$ cat config.mk
export PLATFORM = ihp-sg13g2
export DESIGN_NAME = dispatch_queue
export DESIGN_NICKNAME = d
export VERILOG_FILES = /design/src/rtl/dispatch_queue.sv
export SDC_FILE = /design/constraint.sdc
export NUM_CORES = 1
export LEC_CHECK = 0
export ABC_AREA = 1
export BUFFER_PORTS_ARGS = -buffer_cell sg13g2_buf_4
export CORE_MARGIN = 20
export CORE_UTILIZATION = 50
export CTS_CLUSTER_DIAMETER = 60
export DETAILED_ROUTE_END_ITERATION = 8
export PLACE_DENSITY = 0.75
export SKIP_CTS_REPAIR_TIMING = 1
export SYNTH_ARGS = -nofsm -noshare
export SYNTH_HDL_FRONTEND = slang
export SYNTH_SLANG_ARGS = --single-unit
$ cat constraint.sdc
create_clock -name clk -period 4.55 [get_ports clk]
set_clock_uncertainty 0.1 [all_clocks]
set_input_delay 0.91 -clock clk [delete_from_list [all_inputs] [get_ports clk]]
set_output_delay 0.91 -clock clk [all_outputs]
set_load 0.02 [all_outputs]
$ cat src/rtl/dispatch_queue.sv
// Buffered dispatcher: DEPTH-entry FIFO of decoded instructions, operand resolution at the head,
// single-cycle issue to ROB plus RS/LSB. Optional macro DISPATCH_BYPASS_EN lets an empty queue issue the incoming instruction directly.
module dispatch_queue #(
  parameter int DEPTH   = 4,
  parameter int NUM_CDB = 2,
  parameter int ROB_W   = 4,
  parameter int DATA_W  = 32,
  parameter int ADDR_W  = 32,
  parameter int OPE_W   = 6
) (
  input  logic                      clk,
  input  logic                      rst_n,
  input  logic                      rdy,
  input  logic                      flush,
  input  logic                      in_valid,
  output logic                      in_ready,
  input  logic [OPE_W-1:0]          in_type,
  input  logic [4:0]                in_rd,
  input  logic [4:0]                in_rs1,
  input  logic [4:0]                in_rs2,
  input  logic [DATA_W-1:0]         in_imm,
  input  logic [ADDR_W-1:0]         in_pc,
  input  logic [ADDR_W-1:0]         in_pred_pc,
  input  logic                      in_pred_jump,
  input  logic                      in_is_mem,
  output logic [4:0]                rs1_to_reg,
  output logic [4:0]                rs2_to_reg,
  input  logic [DATA_W-1:0]         v1_reg,
  input  logic [DATA_W-1:0]         v2_reg,
  input  logic                      q1_busy,
  input  logic                      q2_busy,
  input  logic [ROB_W-1:0]          q1_tag,
  input  logic [ROB_W-1:0]          q2_tag,
  input  logic                      rob_v1_ready,
  input  logic                      rob_v2_ready,
  input  logic [DATA_W-1:0]         rob_v1,
  input  logic [DATA_W-1:0]         rob_v2,
  input  logic [NUM_CDB-1:0]        cdb_valid,
  input  logic [NUM_CDB*ROB_W-1:0]  cdb_tag,
  input  logic [NUM_CDB*DATA_W-1:0] cdb_value,
  input  logic                      rob_ready,
  input  logic                      rs_ready,
  input  logic                      lsb_ready,
  input  logic [ROB_W-1:0]          rob_tail_id,
  output logic                      enable_to_rob,
  output logic                      enable_to_rs,
  output logic                      enable_to_lsb,
  output logic                      enable_to_reg,
  output logic [OPE_W-1:0]          out_type,
  output logic [4:0]                out_rd,
  output logic [DATA_W-1:0]         out_imm,
  output logic [ADDR_W-1:0]         out_pc,
  output logic [ADDR_W-1:0]         out_pred_pc,
  output logic                      out_pred_jump,
  output logic [DATA_W-1:0]         out_vj,
  output logic [DATA_W-1:0]         out_vk,
  output logic                      out_qj_busy,
  output logic                      out_qk_busy,
  output logic [ROB_W-1:0]          out_qj,
  output logic [ROB_W-1:0]          out_qk,
  output logic [ROB_W-1:0]          out_rob_id
);

  localparam int PTR_W = $clog2(DEPTH);
  localparam int CNT_W = PTR_W + 1;
  localparam logic [CNT_W-1:0] FULL = CNT_W'(DEPTH);

  typedef struct packed {
    logic [OPE_W-1:0]  ty;
    logic [4:0]        rd;
    logic [4:0]        rs1;
    logic [4:0]        rs2;
    logic [DATA_W-1:0] imm;
    logic [ADDR_W-1:0] pc;
    logic [ADDR_W-1:0] pred_pc;
    logic              pred_jump;
    logic              is_mem;
  } entry_t;

  typedef struct packed {
    logic [DATA_W-1:0] v;
    logic              busy;
    logic [ROB_W-1:0]  q;
  } opnd_t;

  function automatic opnd_t resolve(
    input logic                      busy,
    input logic [ROB_W-1:0]          tag,
    input logic [DATA_W-1:0]         vreg,
    input logic                      robrdy,
    input logic [DATA_W-1:0]         robv,
    input logic [NUM_CDB-1:0]        cvalid,
    input logic [NUM_CDB*ROB_W-1:0]  ctag,
    input logic [NUM_CDB*DATA_W-1:0] cval
  );
    opnd_t o;
    logic  hit;
    o.v    = '0;
    o.busy = 1'b1;
    o.q    = tag;
    hit    = 1'b0;
    if (!busy) begin
      o.v    = vreg;
      o.busy = 1'b0;
      o.q    = '0;
    end else begin
      // Lowest channel wins when several broadcast the same tag.
      for (int unsigned i = 0; i < NUM_CDB; i++) begin
        if (!hit && cvalid[i] && ctag[i*ROB_W +: ROB_W] == tag) begin
          o.v = cval[i*DATA_W +: DATA_W];
          hit = 1'b1;
        end
      end
      if (hit || robrdy) begin
        if (!hit) o.v = robv;
        o.busy = 1'b0;
        o.q    = '0;
      end
    end
    return o;
  endfunction

  entry_t           r_mem [DEPTH];
  logic [PTR_W-1:0] r_wr_ptr;
  logic [PTR_W-1:0] r_rd_ptr;
  logic [CNT_W-1:0] r_count;

  entry_t w_in_entry;
  entry_t w_head;
  logic   w_empty;
  logic   w_has_head;
  logic   w_fire;
  logic   w_push;
  logic   w_pop;
  opnd_t  w_op1;
  opnd_t  w_op2;

  assign w_in_entry = {in_type, in_rd, in_rs1, in_rs2, in_imm, in_pc, in_pred_pc,
                       in_pred_jump, in_is_mem};
  assign w_empty    = (r_count == '0);

`ifdef DISPATCH_BYPASS_EN
  assign w_has_head = !w_empty || in_valid;
  assign w_head     = w_empty ? w_in_entry : r_mem[r_rd_ptr];
`else
  assign w_has_head = !w_empty;
  assign w_head     = r_mem[r_rd_ptr];
`endif

  assign w_fire   = w_has_head && rob_ready && (w_head.is_mem ? lsb_ready : rs_ready);
  assign in_ready = rdy && !flush && ((r_count != FULL) || w_fire);
  // An instruction issued straight from the input (empty queue) is never stored.
  assign w_push   = in_valid && in_ready && !(w_empty && w_fire);
  assign w_pop    = rdy && !flush && w_fire && !w_empty;

  assign rs1_to_reg = w_head.rs1;
  assign rs2_to_reg = w_head.rs2;

  assign w_op1 = resolve(q1_busy, q1_tag, v1_reg, rob_v1_ready, rob_v1,
                         cdb_valid, cdb_tag, cdb_value);
  assign w_op2 = resolve(q2_busy, q2_tag, v2_reg, rob_v2_ready, rob_v2,
                         cdb_valid, cdb_tag, cdb_value);

  always_ff @(posedge clk) begin
    if (w_push) r_mem[r_wr_ptr] <= w_in_entry;
  end

  always_ff @(posedge clk or negedge rst_n) begin
    if (!rst_n) begin
      r_wr_ptr      <= '0;
      r_rd_ptr      <= '0;
      r_count       <= '0;
      enable_to_rob <= 1'b0;
      enable_to_rs  <= 1'b0;
      enable_to_lsb <= 1'b0;
      enable_to_reg <= 1'b0;
      out_type      <= '0;
      out_rd        <= '0;
      out_imm       <= '0;
      out_pc        <= '0;
      out_pred_pc   <= '0;
      out_pred_jump <= 1'b0;
      out_vj        <= '0;
      out_vk        <= '0;
      out_qj_busy   <= 1'b0;
      out_qk_busy   <= 1'b0;
      out_qj        <= '0;
      out_qk        <= '0;
      out_rob_id    <= '0;
    end else if (!rdy) begin
      enable_to_rob <= 1'b0;
      enable_to_rs  <= 1'b0;
      enable_to_lsb <= 1'b0;
      enable_to_reg <= 1'b0;
    end else if (flush) begin
      r_wr_ptr      <= '0;
      r_rd_ptr      <= '0;
      r_count       <= '0;
      enable_to_rob <= 1'b0;
      enable_to_rs  <= 1'b0;
      enable_to_lsb <= 1'b0;
      enable_to_reg <= 1'b0;
    end else begin
      if (w_push) r_wr_ptr <= r_wr_ptr + PTR_W'(1);
      if (w_pop)  r_rd_ptr <= r_rd_ptr + PTR_W'(1);
      r_count       <= r_count + CNT_W'(w_push) - CNT_W'(w_pop);
      enable_to_rob <= w_fire;
      enable_to_rs  <= w_fire && !w_head.is_mem;
      enable_to_lsb <= w_fire && w_head.is_mem;
      enable_to_reg <= w_fire && (w_head.rd != 5'd0);
      if (w_fire) begin
        out_type      <= w_head.ty;
        out_rd        <= w_head.rd;
        out_imm       <= w_head.imm;
        out_pc        <= w_head.pc;
        out_pred_pc   <= w_head.pred_pc;
        out_pred_jump <= w_head.pred_jump;
        out_vj        <= w_op1.v;
        out_vk        <= w_op2.v;
        out_qj_busy   <= w_op1.busy;
        out_qk_busy   <= w_op2.busy;
        out_qj        <= w_op1.q;
        out_qk        <= w_op2.q;
        out_rob_id    <= rob_tail_id;
      end
    end
  end

endmodule
### After elaboration in Yosys (flattened, before gate mapping)

Memory sizes are Yosys's and may differ from the RTL's.
Cells that the tools add are included.

| cells by class | value |
|---|---|
| reduce and logical (&&, ||, !) cells | 34 |
| add/sub/neg operators | 4 |
| bitwise gates (word level) | 1 |
| muxes and demuxes | 34 |
| equal/unequal tests | 5 |

Operators with widths:

| kind | count |
|---|---|
| 2-to-1 mux 32 bit | 6 |
| 2-to-1 mux 37 bit | 4 |
| 2-to-1 mux 1 bit | 19 |
| logical AND 1 bit | 18 |
| equality test 4 bit | 4 |
| 2-to-1 mux 2 bit | 4 |
| zero test 1 bit | 6 |
| nonzero test 5 bit | 1 |
| adder 2 x 1 -> 2 bit (second input constant) | 2 |
| AND reduction 2 bit | 2 |
| nonzero test 2 bit | 2 |
| adder 3 x 1 -> 3 bit | 1 |
| zero test 3 bit | 1 |
| logical OR 1 bit | 3 |
| 2-to-1 mux 3 bit | 1 |
| inequality test 3 bit (second input constant) | 1 |
| AND reduction 3 bit | 1 |
| subtractor 3 x 1 -> 3 bit | 1 |
| inverter 1 bit | 1 |

| word-level totals | value |
|---|---|
| memories kept | 1 |
| bits of input ports | 345 |
| register bits after elaboration | 197 |
| bits in writable memories | 476 |
| logic and storage cells | 99 |

Memories:

| name | words | width | read ports | clocked after Yosys merged registers in | write ports | RTL line | text |
|---|---|---|---|---|---|---|---|
| r_mem | 4 | 119 | 1 | 0 | 1 | 123 | `entry_t r_mem [DEPTH];` |

### Logic depth before layout (Yosys ltp)

Gate-level depths: netlist of the first run.

| logic depth | value |
|---|---|
| depth in word-level cells | 12 |
| mapped depth | 18 |
| mapped depth without buffers | 15 |

### Worst setup path before layout of the first run

Ideal clock, no wire load.

| path | value |
|---|---|
| path kind | input -> output |
| start | input port lsb_ready |
| end | output port in_ready |
| setup slack | 1920 ps |
| required time | 3540 ps |
| arrival | 1620 ps |
| stages on the path | 9 |
| path through | inv_1 -> nand3_1 -> nand2_2 -> nor2_2 -> nand2_2 -> buf_8 -> buf_2 -> buf_1 -> nand2_1 |

| between the ends | value |
|---|---|
| longest elaborated chain between the ends | 4 |

Ends and longest elaborated chain:

| element | RTL line | text |
|---|---|---|
| start, declared | 43 | `input logic lsb_ready,` |
| 2-to-1 mux 1 bit | 150 | `assign w_fire = w_has_head && rob_ready && (w_head.is_mem ? lsb_ready : rs_ready);` |
| logical AND 1 bit | 150 |  |
| logical OR 1 bit | 151 | `assign in_ready = rdy && !flush && ((r_count != FULL) \|\| w_fire);` |
| logical AND 1 bit | 151 |  |
| end, declared | 16 | `output logic in_ready,` |

No other way between the ends.

### Worst setup path after layout of the first run

| path | value |
|---|---|
| start | register r_rd_ptr[0] |
| end | output port rs1_to_reg[4] |

| between the ends | value |
|---|---|
| longest elaborated chain between the ends | 1 |

Ends and longest elaborated chain:

| element | RTL line | text |
|---|---|---|
| start, declared | 125 | `logic [PTR_W-1:0] r_rd_ptr;` |
| start signal, assigned | 205 | `if (w_pop) r_rd_ptr <= r_rd_ptr + PTR_W'(1);` |
| memory read (4 x 119 bit) | n/a |  |
| end, declared | 26 | `output logic [4:0] rs1_to_reg,` |

No other way between the ends.

==> results.json, run 1 <==
{
  "synthesized_flop_and_latch_total": 673,
  "final_ant_viol_nets": 0,
  "track_usage": 0.113,
  "port_buffers": 545,
  "clockBufferDepth": 3,
  "timing.final.setup_violations": 0,
  "cts_htree_levels": 4,
  "floorplan.die_area_um2": 144000,
  "detail_route.vias_per_cell": 5.67,
  "setup.worst_path.class": "reg2out",
  "place_congestion": 0.573,
  "fanout_violations": 1,
  "chipWidth_um": 380,
  "timing.setup.tns_ns": 0,
  "num_io_pins": 546,
  "synth_cell_types": 30,
  "antenna_violations_before_repair": 0,
  "tritoncts_sink_count": 673,
  "timing.critical_path.to_type": "output pin",
  "via_count": 26804,
  "power_density_relative_to_cell_area_nw_per_um2": 302,
  "postRouteWirelength_mm": 129,
  "share_clk_of_total_power": 0.256,
  "r2r-start": "r_rd_ptr[0]",
  "report.final.hold_viol_count": 0,
  "synth.cells.most_frequent": "882 x o21ai_1, 756 x nand2_1, 673 x dfrbpq_1",
  "irDropWorstVdd_uv": 11500,
  "grt_overflow": 0,
  "timing.critical_path.cells": "inv_4 > buf_1 > buf_1 > buf_1 > nand2_1 > a22oi_1 > buf_4",
  "route.detailed.drc": 0,
  "share_seq_of_total_power": 0.552,
  "hold_path_class": "reg2reg",
  "comb_power_share": 0.192,
  "grt_start_max_net_pins": 17,
  "clock_tree.root_cell": "buf_16",
  "r2r_cells": 18,
  "timing.critical_path.from_type": "register",
  "cts_made_buffers": 112,
  "worst_ep_arrival_time_ns": 1.72,
  "place.detailed.hpwl_mm": 104,
  "slew_violations": 0,
  "row_count": 89,
  "required_worst_endpoint_ns": 3.54,
  "max_freq_mhz": 366,
  "power_switching_mw": 5.07,
  "status": "finished, violations left",
  "power.leakage_nw": 3050,
  "route.detailed.wl_per_inst_um": 27.2,
  "synth_most_common_cell": "o21ai_1",
  "critPathTopFamily": "buffers and inverters",
  "hp-start": "r_mem[2][67]",
  "worst_setup_hold_path_clk_slew_ns": 0.02,
  "yosysWarnings": 1,
  "timing.final.crit_share": 0.601,
  "main_combinational_cell_family_by_area_after_synthesis": "compound AO/OA/AOI/OAI gates",
  "swShare": 0.227,
  "path_max_fanout": 8,
  "grt_pass1_vias": 27168,
  "start_util": 0.505,
  "filler_cells": 5560,
  "post_synthesis_area_per_instance_um2": 16.8,
  "failed_checks": "fanout limit",
  "syn2layout_area_growth_pct": 28.7,
  "synth_compound_area_frac": 0.180,
  "rsz0062_at_grt": "no",
  "number_of_flip_flops_in_the_largest_register": 476,
  "hold_depth": 2,
  "vertical_extent_of_the_die_um": 380,
  "post_synth_and_or_nand_nor_area_fraction": 0.124,
  "slowest_stage": "buf_1",
  "clock_latency_ns": 0.33,
  "tritoncts": "done",
  "worstMarginPinSlew_ns": 0.445,
  "critPathMaxStageDelay_ns": 0.30,
  "first_iter_violations": 1297,
  "antenna_fix_cells": 0,
  "cp-startpoint": "r_rd_ptr[0]",
  "timing.final.crit_period_ns": 2.73,
  "drt-pass1-iter-count": 4,
  "finalNetCount": 5045,
  "setup.reg_to_reg.worst_slack_ns": 1.90,
  "cap_violations": 0,
  "maxSlewHeadroom": 0.822,
  "syn-instance-count": 3421,
  "nWellTaps": 0,
  "critical_path_buf_inv_count": 5,
  "synth_top_area_cell": "dfrbpq_1",
  "top_register_by_number_of_flip_flops": "r_mem",
  "power.internal_mw": 17.3,
  "post_synth_main_area_contributors": "dfrbpq_1 57%, o21ai_1 14%, nand2_1 9.5%",
  "synth.top_cell.area_share": 0.572,
  "post_synth_mux_area_share": 0.0343,
  "r2r_end": "out_vk[23]",
  "synth_xor_area_frac": 0.00252,
  "core_area_um2": 114000,
  "drive_above_1_share": 0.149,
  "holdWs_ns": 0.185,
  "grt_first_pass_wirelength_mm": 192,
  "worstHoldEndpoint": "r_mem[2][67]",
  "timing.critical_path.mode_cell": "buf_1",
  "netlist_area_um2": 57600,
  "synth_sequential_area_ratio": 0.572,
  "synth-main-ff-cell": "dfrbpq_1"
}
layout by cell type (no fill, tap or decap):
cell / synthesis / layout
dfrbpq_1: 673 / 673
inv_1: 273 / 279
buf_8: 74 / 11
buf_4: 30 / 545
o21ai_1: 882 / 882
tiehi: 1 / 476
nor4_1: 1 / 1
nor2_1: 120 / 120
nor3_2: 1 / 1
nor3_1: 6 / 6
a21oi_2: 1 / 1
buf_16: 2 / 116
mux2_1: 109 / 109
nor2b_1: 5 / 5
xor2_1: 9 / 9
a21oi_1: 145 / 145
and3_1: 2 / 2
inv_2: 2 / 11
inv_4: 1 / 5
nand2_1: 756 / 756
buf_1: 135 / 402
nand2b_1: 1 / 1
nand2_2: 3 / 3
nand3_1: 61 / 61
xnor2_1: 1 / 1
buf_2: 27 / 10
nor2_2: 2 / 2
nand4_1: 2 / 2
a21o_1: 6 / 6
a22oi_1: 90 / 90
worst min-delay path: stages (launching register included):
cell,delay [ns]
dfrbpq_1,0.17
nand2_1,0.04
o21ai_1,0.04
cell type report:
| cell class | instances | area [um2] | area share |
|---|---|---|---|
| Tie cell | 476 | 3450 | 0.0466 |
| Inverter | 276 | 1510 | 0.0204 |
| Timing Repair Buffer | 958 | 10900 | 0.148 |
| Clock buffer | 126 | 5500 | 0.0741 |
| Sequential cell | 673 | 33000 | 0.444 |
| Multi-Input combinational cell | 2203 | 19700 | 0.265 |
| Clock inverter | 19 | 142 | 0.00191 |
power by group through the flow:
stage	registers, mW	clock network [mW]	logic, mW
global placement	12.4	0	4.20
global route	12.5	5.99	4.79
finish	12.4	5.73	4.30
detailed placement	12.4	0	4.30
CTS	12.4	5.77	4.33
floorplan	12.5	0	2.17
how the worst max path moves through the flow:
stage / endpoint / slack (ns) / cells after the start
detailed placement: r_mem[2][12] / 1.53 / 13
CTS: rs1_to_reg[4] / 1.76 / 7
global placement: r_mem[2][87] / 1.56 / 13
floorplan: in_ready / 1.92 / 9
finish: rs1_to_reg[4] / 1.82 / 7
global route: out_vk[23] / 1.60 / 18
per-layer routing:
metal,global-route usage,routed length (um)
Metal2,0.274,67100
Metal4,0.000906,3920
Metal5,0,66
Metal3,0.184,57800
cell families after synthesis:
kind of cell / after synthesis
compound gates: 1124
mux: 109
flops: 673
buf+inv: 544
other cells: 1
xor+xnor: 10
simple gates: 960
metrics by stage:
step / instances / power [mW] / instance area, um2 / util / setup slack (ns)
3_3_place_gp: 4586 / 16.6 / 68500 / 0.600 / 1.56
2_1_floorplan: 3896 / 14.7 / 61100 / - / 1.92
4_1_cts: 4731 / 22.5 / 74200 / 0.650 / 1.76
3_5_place_dp: 4586 / 16.7 / 68500 / 0.600 / 1.53
6_report: 4731 / 22.4 / 74200 / 0.650 / 1.82
5_1_grt: 4731 / 23.3 / 74200 / 0.650 / 1.60
Note: power is estimated with default switching activity, not from simulation.
==> run 2, diff against run 1 <==
Settings changed: PLACE_DENSITY 0.75 to 0.78.
Clock period 4.55 ns to 2.4 ns, I/O delays scaled along.
==> results.json, run 2 (synthesis results as in run 1) <==
{
  "power_density_relative_to_cell_area_nw_per_um2": 570,
  "final_ant_viol_nets": 0,
  "power.leakage_nw": 3040,
  "drt-pass1-iter-count": 5,
  "antenna_violations_before_repair": 0,
  "number_of_flip_flops_in_the_largest_register": 476,
  "timing.critical_path.to_type": "output pin",
  "grt_pass1_vias": 27545,
  "fanout_violations": 1,
  "port_buffers": 545,
  "cp-endpoint": "rs2_to_reg[3]",
  "worst_ep_arrival_time_ns": 1.61,
  "first_iter_violations": 1468,
  "cts_htree_levels": 4,
  "chipWidth_um": 380,
  "nWellTaps": 0,
  "drive_above_1_share": 0.156,
  "fin_area_um2": 74800,
  "filler_cells": 5502,
  "hold_path_class": "reg2reg",
  "grt_first_pass_wirelength_mm": 196,
  "worstMarginPinSlew_ns": 0.345,
  "route.detailed.wl_per_inst_um": 27.7,
  "clock_tree.root_cell": "buf_16",
  "setup.reg_to_reg.worst_slack_ns": 0.28,
  "layout.area.seq_um2": 33000,
  "cts_made_buffers": 113,
  "grt_overflow": 0,
  "row_count": 89,
  "max_freq_mhz": 456,
  "r2r-start": "r_rd_ptr[1]",
  "status": "finished, violations left",
  "timing.final.crit_period_ns": 2.19,
  "routed-wl-metal3_mm": 57.7,
  "placedCellCount": 4620,
  "timing.setup.tns_ns": 0,
  "irDropWorstVdd_uv": 15400,
  "timing.final.crit_share": 0.914,
  "place_congestion": 0.556,
  "cp-startpoint": "r_rd_ptr[0]",
  "worst_setup_hold_path_clk_slew_ns": 0.02,
  "top_register_by_number_of_flip_flops": "r_mem",
  "maxSlewHeadroom": 0.863,
  "num_io_pins": 546,
  "vertical_extent_of_the_die_um": 380,
  "dr_wl_metal4_mm": 4.53,
  "clockBufferDepth": 3,
  "total_power_mw": 42.6,
  "antenna_fix_cells": 0,
  "rsz0062_at_grt": "no",
  "grt_start_max_net_pins": 17,
  "path_max_fanout": 8,
  "route.detailed.drc": 0,
  "track_usage": 0.115,
  "syn2layout_area_growth_pct": 29.7,
  "multi_input_area_um2": 19700,
  "r2r_end": "out_vk[14]",
  "postRouteWirelength_mm": 132,
  "postLayoutCoreUtil": 0.655,
  "required_worst_endpoint_ns": 1.82,
  "clock_latency_ns": 0.34,
  "place.detailed.hpwl_mm": 106,
  "core_area_um2": 114000,
  "report.final.hold_viol_count": 0,
  "timing.final.setup_violations": 0,
  "floorplan.die_area_um2": 144000,
  "start_util": 0.505,
  "detail_route.vias_per_cell": 5.74,
  "failed_checks": "fanout limit",
  "tritoncts": "done",
  "layout_common_cells": "882 x o21ai_1, 756 x nand2_1, 673 x dfrbpq_1",
  "timing.critical_path.from_type": "register",
  "slew_violations": 0,
  "finish.cell_count_without_fillers": 4766,
  "tritoncts_sink_count": 673,
  "setup.worst_path.class": "reg2out",
  "r2r_cells": 14,
  "sum_of_routed_wire_segments_on_metal2_mm": 69.3,
  "cap_violations": 0,
  "layout_commonest_cell": "o21ai_1",
  "finalNetCount": 5080,
  "placement.cell_area_um2": 69100,
  "via_count": 27367
}
run 2: how the worst min path moves through the flow:
stage | slack, ns | cells after the start | end | from
2_1_floorplan | 0.17 | 2 | r_mem[1][108] | r_mem[1][108]
3_3_place_gp | 0.18 | 2 | r_mem[0][32] | r_mem[0][32]
3_5_place_dp | 0.18 | 2 | r_mem[0][64] | r_mem[0][64]
4_1_cts | 0.19 | 2 | r_mem[2][109] | r_mem[2][109]
5_1_grt | 0.17 | 2 | r_count[0] | rdy
6_report | 0.18 | 2 | r_mem[0][87] | r_mem[0][87]
run 2: per-layer routing:
metal | global-route usage | share of wire | up-vias
Metal1 | - | - | 14114
Metal2 | 0.284 | 0.53 | 12526
Metal4 | 0.00196 | 0.034 | 8
Metal5 | 0.000568 | 0.0019 | -
Metal3 | 0.184 | 0.44 | 719
run 2: final cells by class:
| type | instances | area share |
|---|---|---|
| clock buffers | 122 | 0.0734 |
| clock inverters | 24 | 0.00243 |
| inverters | 276 | 0.0202 |
| multi-input cells | 2203 | 0.263 |
| flip-flops and latches | 673 | 0.441 |
| tie cells | 476 | 0.0462 |
| repair buffers | 992 | 0.154 |
run 2: through the flow:
step	worst slack [ns]	hold WS (ns)
3_3_place_gp	0.278	0.177
4_1_cts	0.200	0.189
3_5_place_dp	0.195	0.181
5_1_grt	0.0771	0.175
2_1_floorplan	0.612	0.166
6_report	0.206	0.184
run 2: critical path: stages, from the launching register on:
cell	delay [ns]
dfrbpq_1	0.26
buf_1	0.19
buf_1	0.13
buf_1	0.20
a21oi_1	0.11
a22oi_1	0.21
buf_4	0.17
run 2: where the power goes:
group,switching (mW),internal [mW]
Combinational,4.54,3.76
Sequential,1.69,21.7
Clock,3.55,7.37
Total,9.78,32.9
==> run 3, diff against run 2 <==
--- a/config.mk
+++ b/config.mk
@@ -9,2 +9,3 @@
 export BUFFER_PORTS_ARGS = -buffer_cell sg13g2_buf_4
+export CORE_ASPECT_RATIO = 0.6
 export CORE_MARGIN = 20
--- a/constraint.sdc
+++ b/constraint.sdc
@@ -4,2 +4,2 @@
 set_output_delay 0.48 -clock clk [all_outputs]
-set_load 0.02 [all_outputs]
+set_load 0.1 [all_outputs]
==> results.json, run 3 (synthesis results as in run 1) <==
{
  "hold_path_class": "reg2reg",
  "dr_wl_metal4_mm": 4.49,
  "setup.worst_path.class": "reg2out",
  "start_util": 0.512,
  "timing.critical_path.to_type": "output pin",
  "fin_area_um2": 74300,
  "r2r_end": "r_mem[2][8]",
  "via_count": 27535,
  "cts_htree_levels": 4,
  "rsz0062_at_grt": "no",
  "grt_pass1_vias": 28141,
  "slew_violations": 0,
  "drt-pass1-iter-count": 5,
  "nWellTaps": 0,
  "cp_num_cells": 7,
  "timing.setup.tns_ns": 0,
  "share_seq_of_total_power": 0.508,
  "drive_above_1_share": 0.153,
  "detail_route.vias_per_cell": 5.81,
  "r2r-start": "r_rd_ptr[1]",
  "path_max_fanout": 8,
  "finalNetCount": 5070,
  "row_count": 68,
  "timing.critical_path.from_type": "register",
  "grt_first_pass_wirelength_mm": 206,
  "maxSlewHeadroom": 0.838,
  "tritoncts_sink_count": 673,
  "required_worst_endpoint_ns": 1.82,
  "irDropWorstVdd_uv": 26100,
  "tritoncts": "done",
  "worstHoldEndpoint": "r_mem[2][116]",
  "clock_tree.root_cell": "buf_16",
  "layout_commonest_cell": "o21ai_1",
  "timing.final.crit_share": 0.923,
  "setup.reg_to_reg.worst_slack_ns": 0.18,
  "timing.critical_path.mode_cell": "buf_1",
  "antenna_violations_before_repair": 0,
  "critPathMaxStageDelay_ns": 0.23,
  "slowest_stage": "dfrbpq_1",
  "report.final.hold_viol_count": 0,
  "power_density_relative_to_cell_area_nw_per_um2": 623,
  "antenna_fix_cells": 0,
  "timing.critical_path.cells": "inv_4 > buf_1 > buf_1 > buf_1 > nand2_1 > a22oi_1 > buf_4",
  "total_power_mw": 46.3,
  "vertical_extent_of_the_die_um": 303,
  "number_of_flip_flops_in_the_largest_register": 476,
  "final_ant_viol_nets": 0,
  "failed_checks": "fanout limit",
  "grt_start_max_net_pins": 17,
  "power.leakage_nw": 2970,
  "clock_latency_ns": 0.34,
  "num_io_pins": 546,
  "critical_path_buf_inv_count": 5,
  "port_buffers": 545,
  "postRouteWirelength_mm": 139,
  "r2r_cells": 12,
  "sum_of_routed_wire_segments_on_metal2_mm": 70.4,
  "core_area_um2": 113000,
  "fanout_violations": 1,
  "track_usage": 0.120,
  "cts_made_buffers": 103,
  "worstMarginPinSlew_ns": 0.407,
  "clockBufferDepth": 3,
  "power_switching_mw": 13.7,
  "route.detailed.wl_per_inst_um": 29.4,
  "timing.final.setup_violations": 0,
  "hp-start": "r_mem[2][116]",
  "timing.final.crit_period_ns": 2.22,
  "placement.cell_area_um2": 69000,
  "hold_depth": 2,
  "floorplan.die_area_um2": 145000,
  "route.detailed.drc": 0,
  "syn2layout_area_growth_pct": 28.8,
  "swShare": 0.297,
  "power.internal_mw": 32.5,
  "cap_violations": 0,
  "critPathTopFamily": "buffers and inverters",
  "routed-wl-metal3_mm": 63.0,
  "worst_setup_hold_path_clk_slew_ns": 0.02,
  "top_register_by_number_of_flip_flops": "r_mem",
  "max_freq_mhz": 451,
  "comb_power_share": 0.268,
  "grt_overflow": 0,
  "chipWidth_um": 478,
  "status": "finished, violations left",
  "worst_ep_arrival_time_ns": 1.64,
  "first_iter_violations": 1506,
  "place_congestion": 0.627,
  "place.detailed.hpwl_mm": 112,
  "layout_common_cells": "882 x o21ai_1, 756 x nand2_1, 673 x dfrbpq_1",
  "share_clk_of_total_power": 0.224
}
run 3: stage by stage:
| stage | hold WS [ns] | setup slack (ns) | cells | utilization |
|---|---|---|---|---|
| 6_report | 0.185 | 0.184 | 4738 | 0.660 |
| 5_1_grt | 0.160 | 0.00942 | 4738 | 0.660 |
| 4_1_cts | 0.159 | 0.0646 | 4738 | 0.660 |
| 3_5_place_dp | 0.181 | 0.154 | 4620 | 0.614 |
| 3_3_place_gp | 0.177 | 0.209 | 4620 | 0.614 |
| 2_1_floorplan | 0.166 | 0.276 | 3896 | - |
run 3: worst max-delay path by stage:
stage / end / from
detailed placement: out_vj[25] / q1_tag[2]
global placement: out_vj[29] / q1_tag[2]
floorplan: in_ready / r_rd_ptr[0]
finish: rs1_to_reg[2] / r_rd_ptr[0]
global route: r_mem[2][8] / r_rd_ptr[1]
CTS: rs2_to_reg[0] / r_rd_ptr[0]
run 3: worst reg2reg max path: stages, from the launching register on:
cell      delay [ns]
dfrbpq_1        0.25
inv_2           0.16
nand3_1         0.16
nand3_1         0.11
nand2_2         0.07
nor2_2          0.10
nand2_2         0.13
a21oi_2         0.15
nand3_1         0.17
buf_2           0.20
buf_1           0.17
buf_1           0.18
o21ai_1         0.13
run 3: power by group through the flow:
stage / clock, mW / sequential (mW) / combinational [mW]
after CTS: 10.4 / 23.5 / 12.4
final: 10.4 / 23.5 / 12.4
after global routing: 10.8 / 23.8 / 13.2
after floorplan: 0 / 27.4 / 4.44
after global placement: 0 / 23.5 / 12.1
after detailed placement: 0 / 23.6 / 12.3
run 3: final cells by class:
cell class / instances / area [um2]
clock buffer: 115 / 5190
clock inverter: 3 / 23.6
fill: 5281 / 38300
inverter: 276 / 1510
multi-input combinational: 2203 / 19700
sequential: 673 / 33000
tie: 476 / 3450
timing repair buffer: 992 / 11500
run 3: metal layers:
layer | share of wire | global-route usage | vias up
Metal2 | 0.51 | 0.279 | 12654
Metal1 | - | - | 14029
Metal4 | 0.032 | 0.00248 | 54
Metal5 | 0.0087 | 0.00309 | -
Metal3 | 0.45 | 0.203 | 798
